## src/rtl/qm_pkg.sv

```systemverilog
`default_nettype none
// ============================================================================
// Module : qm_pkg
// Brief  : Shared writeback-stage state encoding and control-field constants.
// Rev    : 1.0
// ============================================================================
package qm_pkg;

   typedef enum logic [1:0] {
      ST_IDLE      = 2'd0,
      ST_LOAD_WAIT = 2'd1,
      ST_WRITE     = 2'd2
   } qm_state_t;

   localparam logic QM_WSRC_ALU = 1'b0;
   localparam logic QM_WSRC_MEM = 1'b1;
   localparam logic QM_DEST_RT  = 1'b0;
   localparam logic QM_DEST_RD  = 1'b1;

endpackage
`default_nettype wire

```

## src/rtl/qm_writeback.sv

```systemverilog
`default_nettype none
// ============================================================================
// Module : qm_writeback
// Brief  : Pipeline writeback stage; drives the register-file write port.
// Rev    : 1.0
// ============================================================================
module qm_writeback
   import qm_pkg::*;
#(
   parameter int RETIRE_WIDTH = 32
) (
   input  logic                    clk,
   input  logic                    reset_n,
   input  logic                    ci_Valid,
   input  logic                    ci_RegWrite,
   input  logic                    ci_RegWSource,
   input  logic                    ci_RegDest,
   input  logic [31:0]             di_ALUResult,
   input  logic [4:0]              di_RT,
   input  logic [4:0]              di_RD,
   input  logic [31:0]             di_MemData,
   input  logic                    i_MemAck,
   output logic [4:0]              do_WA,
   output logic                    do_WE,
   output logic [31:0]             do_WD,
   output logic                    o_Stall,
   output logic [RETIRE_WIDTH-1:0] o_Retired
);

   qm_state_t               r_state;
   qm_state_t               w_next_state;
   logic                    w_accept;
   logic [4:0]              w_dest;
   logic                    r_regwrite;
   logic [4:0]              r_pend_wa;
   logic [4:0]              r_wa;
   logic [31:0]             r_wd;
   logic [RETIRE_WIDTH-1:0] r_retired;

   assign w_accept = ci_Valid && (r_state != ST_LOAD_WAIT);
   assign w_dest   = (ci_RegDest == QM_DEST_RD) ? di_RD : di_RT;

   always_comb begin
      w_next_state = ST_IDLE;
      if (r_state == ST_LOAD_WAIT) begin
         w_next_state = i_MemAck ? ST_WRITE : ST_LOAD_WAIT;
      end else if (w_accept) begin
         w_next_state = (ci_RegWSource == QM_WSRC_MEM) ? ST_LOAD_WAIT : ST_WRITE;
      end
   end

   always_ff @(posedge clk or negedge reset_n) begin
      if (!reset_n) begin
         r_state <= ST_IDLE;
      end else begin
         r_state <= w_next_state;
      end
   end

   // Output address/data registers change only on edges entering WRITE, so a
   // load parks its destination in r_pend_wa until the data returns.
   always_ff @(posedge clk or negedge reset_n) begin
      if (!reset_n) begin
         r_regwrite <= 1'b0;
         r_pend_wa  <= 5'd0;
         r_wa       <= 5'd0;
         r_wd       <= 32'd0;
      end else if (w_accept) begin
         r_regwrite <= ci_RegWrite;
         if (ci_RegWSource == QM_WSRC_ALU) begin
            r_wa <= w_dest;
            r_wd <= di_ALUResult;
         end else begin
            r_pend_wa <= w_dest;
         end
      end else if ((r_state == ST_LOAD_WAIT) && i_MemAck) begin
         r_wa <= r_pend_wa;
         r_wd <= di_MemData;
      end
   end

   always_ff @(posedge clk or negedge reset_n) begin
      if (!reset_n) begin
         r_retired <= '0;
      end else if (r_state == ST_WRITE) begin
         r_retired <= r_retired + {{(RETIRE_WIDTH-1){1'b0}}, 1'b1};
      end
   end

   assign do_WA     = r_wa;
   assign do_WD     = r_wd;
   assign do_WE     = (r_state == ST_WRITE) && r_regwrite && (r_wa != 5'd0);
   assign o_Stall   = (r_state == ST_LOAD_WAIT);
   assign o_Retired = r_retired;

endmodule
`default_nettype wire

```

## config.mk

```make
export PLATFORM = ihp-sg13g2
export DESIGN_NAME = qm_writeback
export DESIGN_NICKNAME = d
export VERILOG_FILES = /design/src/rtl/qm_pkg.sv /design/src/rtl/qm_writeback.sv
export SDC_FILE = /design/constraint.sdc
export NUM_CORES = 1
export LEC_CHECK = 0
export ABC_CLOCK_PERIOD_IN_PS = 3100
export BUFFER_PORTS_ARGS = -buffer_cell sg13g2_buf_2
export CELL_PAD_IN_SITES_DETAIL_PLACEMENT = 0
export CELL_PAD_IN_SITES_GLOBAL_PLACEMENT = 1
export CORE_ASPECT_RATIO = 1.1
export CORE_MARGIN = 24
export CORE_UTILIZATION = 40
export DETAILED_ROUTE_END_ITERATION = 6
export PLACE_DENSITY = 0.88
export SLEW_MARGIN = 10
export SYNTH_ARGS = -nofsm -noshare
export SYNTH_HDL_FRONTEND = slang
export SYNTH_SLANG_ARGS = --single-unit
```

## constraint.sdc

```tcl
create_clock -name clk -period 3.1 [get_ports clk]
set_input_delay 0.465 -clock clk [delete_from_list [all_inputs] [get_ports clk]]
set_output_delay 0.465 -clock clk [all_outputs]
set_load 0.02 [all_outputs]
```

==> results of run 1 <==
[layout by cell type, fill, tap and decap left out, drive strengths merged, types with 3 or more instances in the layout]
master	Yosys	routed
nand2	9	9
nor4	3	3
xnor2	27	27
and3	5	5
and4	6	6
xor2	5	5
nand4	15	15
nand2b	3	3
buf	15	194
mux2	86	86
nand3	8	8
dfrbpq	77	77
inv	1	4
and2	12	12
[state kept, by name, summed over array words and instances, names as in the netlist]
register,cells
r_regwrite,1
do_WA,5
do_WD,32
r_state,2
o_Retired,32
r_pend_wa,5
[final cells by class]
cell class / count / share of cell area
multi-input combinational: 186 / 0.322
inverter: 1 / 0.000643
clock inverter: 3 / 0.00193
timing repair buffer: 177 / 0.184
sequential: 77 / 0.445
clock buffer: 17 / 0.0463
[power by group]
part           switching, mW  total (mW)  internal [mW]
clock                  0.253       0.644          0.391
combinational          0.249       0.504          0.255
sequential            0.0768        1.65           1.57
[logic make-up after synthesis]
family / Yosys count / share of synthesized area
simple gates: 68 / 0.104
flops: 77 / 0.561
mux: 86 / 0.232
xor+xnor: 32 / 0.0691
buf+inv: 16 / 0.0332
[worst max-delay path, stage by stage (launching register included)]
cell,delay [ps]
dfrbpq_1,190
nand2b_1,180
mux2_1,260
buf_1,230
buf_1,220
buf_1,250
mux2_1,210
[worst max-delay path by stage]
stage	start	to	cells past startpoint
finish	r_state[1]	do_WD[1]	6
detailed placement	ci_Valid	do_WD[1]	7
global placement	ci_Valid	do_WD[3]	7
floorplan	ci_Valid	do_WA[0]	5
CTS	r_state[1]	do_WD[1]	6
global route	r_state[1]	do_WD[1]	6
[stage by stage]
stage | utilization | cell area (µm²) | instances | setup slack [ps] | hold WS [ps]
6_report | 0.519 | 8470 | 461 | 1450 | 283
5_1_grt | 0.519 | 8470 | 461 | 1320 | 301
4_1_cts | 0.519 | 8470 | 461 | 1420 | 289
3_5_place_dp | 0.494 | 8060 | 441 | 1230 | 280
3_3_place_gp | 0.494 | 8060 | 441 | 1300 | 270
2_1_floorplan | - | 6720 | 279 | 1910 | 298
[routing by layer]
metal | global-route usage | vias to the layer above | share of wire
Metal1 | - | 1418 | -
Metal2 | 0.149 | 1164 | 0.52
Metal5 | 0 | - | 0
Metal4 | 0 | 0 | 0.00048
Metal3 | 0.110 | 6 | 0.48
==> metrics, run 1 <==
IO Pins=152; failing checks=fanout limit; PortBufs=151; Setup Crit Path Kind=flop to flop; Arr. time, crit path=1860 ps; setup TNS=0 ps; DRT iter0 DRCs=84; Slew Viols, Final=0; Starting Density=0.412; Power Total=2.80 mW; Yosys top cell area share=0.561; ant diodes=0; crit-path max FO=8; overall routed net length=14,700 µm; unrepaired setup endpoints after global routing=false; main flop type after synthesis=dfrbpq_1; H-tree depth=4; core region area=16,300 µm²; Pleak=548 nW; Total GRT Usage=0.0638; vias in the first global route=2,955; drc violations=0; hold endpoint=o_Retired[31]; register area=3770 µm²; footprint of the multi-input gates=2720 µm²; clk_skew=3.40 ps; Taps Inserted=0; number of distinct library cells after synthesis=24; # fillers=904; worst hold path type=flop to flop; Reg2Reg Capture Point=do_WD[1]; max_slew headroom=0.849; hold_sp=o_Retired[31]; worst-skew pair later-pin latency=330 ps; clk root buf=buf_4; Worst R2R Setup Slack=1450 ps; Metal3 wire len=7020 µm; Num Clock Sinks=77; register area share after synthesis=0.561; area grow syn2layout=26.0%; clk slew on worst S/H paths=30 ps; Max Cap Viol=0; max-fanout violation count=1; final hold viol count=0; status=finished, violations left; most frequent cell after synthesis=mux2_1; mapped cell area=6720 µm²; syn nets=360; TritonCTS clock tree=built; wire length on Metal2=7680 µm; setup bufs post-CTS=0; DP Wirelength=12,200 µm; FMAX=0.607 GHz; largest net degree at the start of global routing=17; ANT nets after route=0; proportion of layout cells with a drive suffix above 1=0.371; WL/cell=31.9 µm; synth warn=1; die width=172 µm; fin nets=541; DR WL Metal4=7 µm; Synth Register Bits=77; worst reg2reg path depth=6; WP data required=3310 ps; Hold Path Cell Cnt=1; worst-margin pin slew=379 ps; mean post-synth cell area=24.1 µm²; Synth area leaders=dfrbpq_1, mux2_1, xnor2_1; vias per inst=5.61; synth cell count leaders=mux2_1, dfrbpq_1, xnor2_1; die height=184 µm; # rows=35; post-CTS sizing=0; Tmin final=1650 ps; hold_buf cts=0; Tcrit/Tclk final=0.532; Vias=2,588; total CTS buffers=17; Setup Viol. Count Final=0; gpl congestion=0.606; Pre-antenna DRT Iters=3; r2r startpoint=r_state[1]; die footprint=31,600 µm²; Longest Clk Path Bufs=2; first-pass GRT wire length=21,900 µm; initial antenna violation count=0; Peak VDD IR=3.59 mV; Crit. End Element=flop; CP Launch Type=flop; largest area contributor in the netlist=dfrbpq_1; GRT overflow=0; Power Dens Cells=331 nW/µm²; synthesized instance count=279
Note: power is estimated with default switching activity, not from simulation.
==> run 2, diff against run 1 <==
--- a/config.mk
+++ b/config.mk
@@ -5,15 +5,15 @@
 export SDC_FILE = /design/constraint.sdc
 export NUM_CORES = 1
 export LEC_CHECK = 0
-export ABC_CLOCK_PERIOD_IN_PS = 3100
+export ABC_CLOCK_PERIOD_IN_PS = 1500
 export BUFFER_PORTS_ARGS = -buffer_cell sg13g2_buf_2
 export CELL_PAD_IN_SITES_DETAIL_PLACEMENT = 0
 export CELL_PAD_IN_SITES_GLOBAL_PLACEMENT = 1
 export CORE_ASPECT_RATIO = 1.1
 export CORE_MARGIN = 24
-export CORE_UTILIZATION = 40
+export CORE_UTILIZATION = 37
 export DETAILED_ROUTE_END_ITERATION = 6
-export PLACE_DENSITY = 0.88
+export PLACE_DENSITY = 0.86
 export SLEW_MARGIN = 10
 export SYNTH_ARGS = -nofsm -noshare
 export SYNTH_HDL_FRONTEND = slang
==> constraint.sdc (replaced) <==
create_clock -name clk -period 1.5 [get_ports clk]
set_input_delay 0.225 -clock clk [delete_from_list [all_inputs] [get_ports clk]]
set_output_delay 0.225 -clock clk [all_outputs]
set_load 0.02 [all_outputs]
==> metrics, run 2 (same netlist as run 1, synthesis figures left out) <==
DRT iter0 DRCs=76 (-9.5%); hold_buf cts=0 (unchanged); TritonCTS clock tree=built; Most Crowded Layer GR=Metal2; vias in the first global route=3,004 (+1.7%); Reg2Reg Capture Point=o_Retired[19]; core region area=17,400 µm² (+6.9%); Worst path depth=4 (-2); max_slew headroom=0.842 (-0.00696); Crit. End Element=primary output; FMAX=0.795 GHz; footprint of the multi-input gates=2720 µm² (unchanged); initial antenna violation count=0 (unchanged); Tmin final=1260 ps; H-tree depth=4 (unchanged); IO Pins=152 (unchanged); WP data required=1270 ps (-2040 ps); Peak VDD IR=20.9 mV (+480%); PortBufs=151 (unchanged); GRT overflow=0 (unchanged); Slowest-stage cell, CP=nor4_1; ANT nets after route=0 (unchanged); Total GRT Usage=0.0603 (-0.00342); clk slew on worst S/H paths=30 ps (about the same); Taps Inserted=0 (unchanged); vias per inst=5.66 (+0.81%); Vias=2,660 (+2.8%); Setup Viol. Count Final=0 (unchanged); CP startpoint=do_WA[3]; Metal2 Track Usage GR=0.140 (-0.00875); post-CTS sizing=0 (unchanged); hold_sp=ci_RegWrite; Power Dens Cells=676 nW/µm² (+100%); sequence of cells on the critical path=nor4_1 > nand2b_1 > and3_1 > buf_2; worst hold path type=input port to flop; Pleak=610 nW (+11%); # rows=36 (+2.9%); status=finished, violations left; Metal3 Use GR=0.104 (-0.00530); failing checks=fanout limit; setup TNS=0 ps (unchanged); Max Cap Viol=0 (unchanged); Pre-antenna DRT Iters=4 (+1); Tcrit/Tclk final=0.838; clk root buf=buf_4; register area=3770 µm² (unchanged); Finished Core Util=0.491 (-0.0279); # fillers=1,001 (+11%); unrepaired setup endpoints after global routing=false; gpl congestion=0.578 (-4.6%); most frequent cells in the layout=buf_2, mux2_1, dfrbpq_1; setup bufs post-CTS=0 (unchanged); first-pass GRT wire length=21,600 µm (-1.4%); r2r startpoint=r_state[0]; clk_skew=3.12 ps (-0.284 ps); max-fanout violation count=1 (unchanged); Slew Viols, Final=0 (unchanged); CP Launch Type=flop; Longest Clk Path Bufs=2 (unchanged); Setup Crit Path Kind=flop to primary output; WL/cell=31.5 µm (-1.4%); total CTS buffers=17 (unchanged); Bufs and invs on worst path=1 (-2); Worst R2R Setup Slack=250 ps (-1200 ps); crit-path max FO=3 (-5); worst reg2reg path depth=5 (-1); drc violations=0 (unchanged); Largest delay share family, worst path=simple AND/OR/NAND/NOR gates; die width=176 µm (+2.9%); Num Clock Sinks=77 (unchanged); max incr delay on CP=210 ps (-50 ps); DP Wirelength=12,300 µm (+0.58%); die footprint=33,400 µm² (+5.9%); Starting Density=0.385 (-0.0264); fin nets=550 (+1.7%); worst-skew pair later-pin latency=330 ps (about the same); GR Util Metal4=0 (unchanged); overall routed net length=14,800 µm (+0.50%); proportion of layout cells with a drive suffix above 1=0.381 (+0.00992); most common cell after layout, fill and taps aside=buf_2; largest net degree at the start of global routing=17 (unchanged); ant diodes=0 (unchanged); area grow syn2layout=27.4%; worst-margin pin slew=396 ps (+17.5 ps); hold endpoint=r_regwrite; die height=189 µm (+2.9%); Hold Path Cell Cnt=2 (+1); final hold viol count=0 (unchanged); Arr. time, crit path=1030 ps (-830 ps)
run 2: cell type report:
| cell class | count | area share |
|---|---|---|
| clock buffer | 17 | 0.0458 |
| sequential | 77 | 0.441 |
| timing repair buffer | 186 | 0.193 |
| clock inverter | 3 | 0.00191 |
| multi-input combinational | 186 | 0.318 |
| inverter | 1 | 0.000636 |
run 2: stage by stage:
step / hold slack (ps) / cells / power, mW / setup slack (ps) / cell area (µm²)
2_1_floorplan: 298 / 279 / 4.01 / 381 / 6720
3_3_place_gp: 270 / 450 / 4.49 / 290 / 8150
3_5_place_dp: 277 / 450 / 4.52 / 256 / 8150
4_1_cts: 70.1 / 470 / 5.86 / 191 / 8560
5_1_grt: 59.3 / 470 / 6.03 / 103 / 8560
6_report: 86.1 / 470 / 5.79 / 242 / 8560
run 2: worst register-to-register path, stage by stage (launching register included):
cell      delay [ps]
dfrbpq_1         180
nand2b_2         160
nor4_2           310
buf_2            200
nand4_1          160
xnor2_1          120
run 2: worst max-delay path by stage:
stage	to	slack, ps
2_1_floorplan	o_Retired[27]	380
3_3_place_gp	o_Retired[15]	290
3_5_place_dp	do_WD[15]	260
4_1_cts	do_WE	190
5_1_grt	do_WE	100
6_report	do_WE	240
run 2: where the power goes:
part	total, mW	switching, mW	internal [mW]
Clock	1.33	0.516	0.809
Sequential	3.42	0.163	3.26
Combinational	1.04	0.504	0.541
Total	5.79	1.18	4.60
run 2: per-layer routing:
| layer | wire length [µm] | share of wire | up-vias |
|---|---|---|---|
| Metal5 | 0 | 0 | - |
| Metal4 | 113 | 0.0076 | 0 |
| Metal3 | 7020 | 0.47 | 21 |
| Metal2 | 7650 | 0.52 | 1200 |
| Metal1 | - | - | 1439 |
==> run 3, diff against run 2 <==
--- a/config.mk
+++ b/config.mk
@@ -5,13 +5,14 @@
 export SDC_FILE = /design/constraint.sdc
 export NUM_CORES = 1
 export LEC_CHECK = 0
-export ABC_CLOCK_PERIOD_IN_PS = 1500
+export ABC_AREA = 1
+export ABC_CLOCK_PERIOD_IN_PS = 1000
 export BUFFER_PORTS_ARGS = -buffer_cell sg13g2_buf_2
 export CELL_PAD_IN_SITES_DETAIL_PLACEMENT = 0
 export CELL_PAD_IN_SITES_GLOBAL_PLACEMENT = 1
 export CORE_ASPECT_RATIO = 1.1
 export CORE_MARGIN = 24
-export CORE_UTILIZATION = 37
+export CORE_UTILIZATION = 35
 export DETAILED_ROUTE_END_ITERATION = 6
 export PLACE_DENSITY = 0.86
 export SLEW_MARGIN = 10
==> constraint.sdc (replaced) <==
create_clock -name clk -period 1 [get_ports clk]
set_input_delay 0.15 -clock clk [delete_from_list [all_inputs] [get_ports clk]]
set_output_delay 0.15 -clock clk [all_outputs]
set_load 0.02 [all_outputs]
==> metrics, run 3 <==
proportion of layout cells with a drive suffix above 1=0.495 (+0.114); DP Wirelength=13,100 µm (+6.6%); fin nets=730 (+33%); final hold viol count=0 (unchanged); Switch Pwr=2.07 mW (+75%); Pleak=537 nW (-12%); Crit. End Element=flop; IO Pins=152 (unchanged); ant diodes=0 (unchanged); status=finished, violations left; vias in the first global route=3,544 (+18%); clk root buf=buf_4; footprint of the multi-input gates=2770 µm² (+1.7%); Tmin final=1230 ps; synthesized instance count=371 (+33%); core region area=17,500 µm² (+0.37%); H-tree depth=4 (unchanged); unrepaired setup endpoints after global routing=true; vias per inst=5.10 (-9.9%); FMAX=0.812 GHz; fin cells=661 (+41%); Peak VDD IR=6.79 mV (-68%); worst-skew pair later-pin latency=330 ps (about the same); Starting Density=0.365 (-0.0202); Power Total=9.24 mW (+60%); Gate power share=0.227 (+0.046); sequence of cells on the critical path=nand2_2 > nor2_2 > nand2_2 > nor3_2 > buf_1 > buf_2 > nand2_2 > nor2_2 > nand2_2 > nor2b_2 > a21oi_2 > nor2b_1; synth warn=1 (unchanged); crit-path max FO=3 (unchanged); most frequent cell after synthesis=dfrbpq_1; largest area contributor in the netlist=dfrbpq_1; cell internal pwr=7.16 mW (+56%); Power Dens Cells=899 nW/µm² (+33%); max incr delay on CP=190 ps (-20 ps); Crit path top cell by count=nand2_2; Inst Count DP=601 (+34%); total CTS buffers=17 (unchanged); clk slew on worst S/H paths=40 ps (about the same); Max Cap Viol=0 (unchanged); most common cell after layout, fill and taps aside=buf_2; Setup Crit Path Kind=flop to flop; first-pass GRT wire length=24,700 µm (+14%); Slew Viols, Final=0 (unchanged); Synth area leaders=dfrbpq_1, a21oi_1, o21ai_1; Arr. time, crit path=1440 ps (+410 ps); Yosys top cell area share=0.590 (+0.0289); area grow syn2layout=60.9%; largest net degree at the start of global routing=17 (unchanged); pre-CTS WS=-248 ps (-504 ps); Slowest-stage cell, CP=dfrbpq_2; gpl congestion=0.555 (-4.0%); PortBufs=151 (unchanged); max-fanout violation count=1 (unchanged); Num Clock Sinks=77 (unchanged); worst hold path type=input port to flop; register area=3790 µm² (+0.43%); register area share after synthesis=0.590 (+0.0289); switching share of power=0.225 (+0.0201); syn nets=452 (+26%); DRT iter0 DRCs=148 (+95%); initial antenna violation count=0 (unchanged); failing checks=fanout limit, setup timing; GRT overflow=0 (unchanged); drc violations=0 (unchanged); die width=177 µm (+0.20%); Setup Viol. Count Final=58 (+58); max_slew headroom=0.914 (+0.0722); setup TNS=-6540 ps (-6540 ps); main flop type after synthesis=dfrbpq_1; Setup WS post-layout=-232 ps (-474 ps); TritonCTS clock tree=built; number of distinct library cells after synthesis=21 (-13%); ANT nets after route=0 (unchanged); Total GRT Usage=0.0661 (+0.00581); overall routed net length=16,900 µm (+15%); mapped cell area=6390 µm² (-4.9%); Pre-antenna DRT Iters=4 (unchanged); clk_skew=4.61 ps (+1.50 ps); die height=190 µm (+0.20%); Tcrit/Tclk final=1.23; CP Launch Type=flop; most frequent cells in the layout=buf_2, buf_1, dfrbpq_1; mean post-synth cell area=17.2 µm² (-28%); die footprint=33,500 µm² (+0.40%); synth cell count leaders=dfrbpq_1, nor2_1, a21oi_1, o21ai_1, nand2b_1; worst-margin pin slew=215 ps (-181 ps); WL/cell=25.6 µm (-18%); Clock power frac=0.235 (+0.006); # fillers=939 (-6.2%); Sequential Power Share=0.538 (-0.053); Synth Register Bits=77 (unchanged); Longest Clk Path Bufs=2 (unchanged); Finished Core Util=0.587 (+0.0964); Vias=3,369 (+27%); Taps Inserted=0 (unchanged); # rows=36 (unchanged); WP data required=1200 ps (-70 ps)
run 3: changes by cell type in the layout (fill, tap and decap cells not counted), moves of 14 or more:
| cell | change |
|---|---|
| a21oi_2 | +33 |
| buf_1 | +61 |
| buf_16 | +15 |
| inv_1 | +14 |
| mux2_1 | -81 |
| nand2_2 | +15 |
| nand2b_1 | +31 |
| nor2_2 | +37 |
| o21ai_1 | +46 |
| xnor2_1 | -15 |
run 3: per-layer routing:
layer | up-vias | wire, µm | global-route usage
Metal2 | 1482 | 10100 | 0.175
Metal4 | 0 | 118 | 0
Metal5 | - | 0 | 0
Metal1 | 1864 | - | -
Metal3 | 23 | 6710 | 0.0978
run 3: cell families (layout without fill, tap and decap cells):
kind of cell	count (synthesis)	count (layout)	share of synthesized area
xor gates and xnor gates	22	22	0.0500
DFF	77	77	0.590
AOI/OAI and AO/OA	92	92	0.131
and+or+nand+nor	136	136	0.177
buffers and inverters	39	329	0.0378
muxes	5	5	0.0142
run 3: final timing paths:
path	start	end	slack, ps	cells after the start
max in group asynchronous	reset_n	o_Retired[19]	560	3
max reg2reg	o_Retired[0]	o_Retired[23]	-230	12
min in group asynchronous	reset_n	do_WD[0]	150	2
min reg2reg	o_Retired[31]	o_Retired[31]	290	1
min	di_MemData[19]	do_WD[19]	60	3
max	o_Retired[0]	o_Retired[23]	-230	12
run 3: timing repair:
| item | CTS | global route |
|---|---|---|
| resized for setup | 103 | 54 |
| endpoints found under the setup margin | 60 | 71 |
| pin swaps | 7 | 7 |
| hold buffers | 1 | 0 |
| endpoints found under the hold margin | 1 | 0 |
| setup buffers | 20 | 18 |
run 3: through the flow:
step	hold slack (ps)	instance area, µm²
finish	56.0	10300
global route	26.7	10300
CTS	38.7	9930
detailed placement	286	8510
global placement	285	8510
floorplan	247	6550
run 3: power groups by stage:
stage | registers [mW] | clock network, mW | logic (mW)
floorplan | 5.22 | 0 | 0.538
global placement | 4.95 | 0 | 1.57
detailed placement | 4.96 | 0 | 1.60
CTS | 4.97 | 2.22 | 1.99
global route | 5.01 | 2.35 | 2.28
finish | 4.97 | 2.17 | 2.10
run 3: area by class of cell:
class	count	share of cell area
sequential	77	0.368
timing repair buffer	275	0.301
multi-input combinational	255	0.269
clock buffer	28	0.0459
inverter	23	0.0139
clock inverter	3	0.00159
run 3: worst max-delay path, delay by kind of cell, from the launching register on:
family	cells	cell delay (ps)
AO/OA/AOI/OAI	1	60
flip-flops	1	190
AND/OR/NAND/NOR	9	680
buffers and inverters	2	170
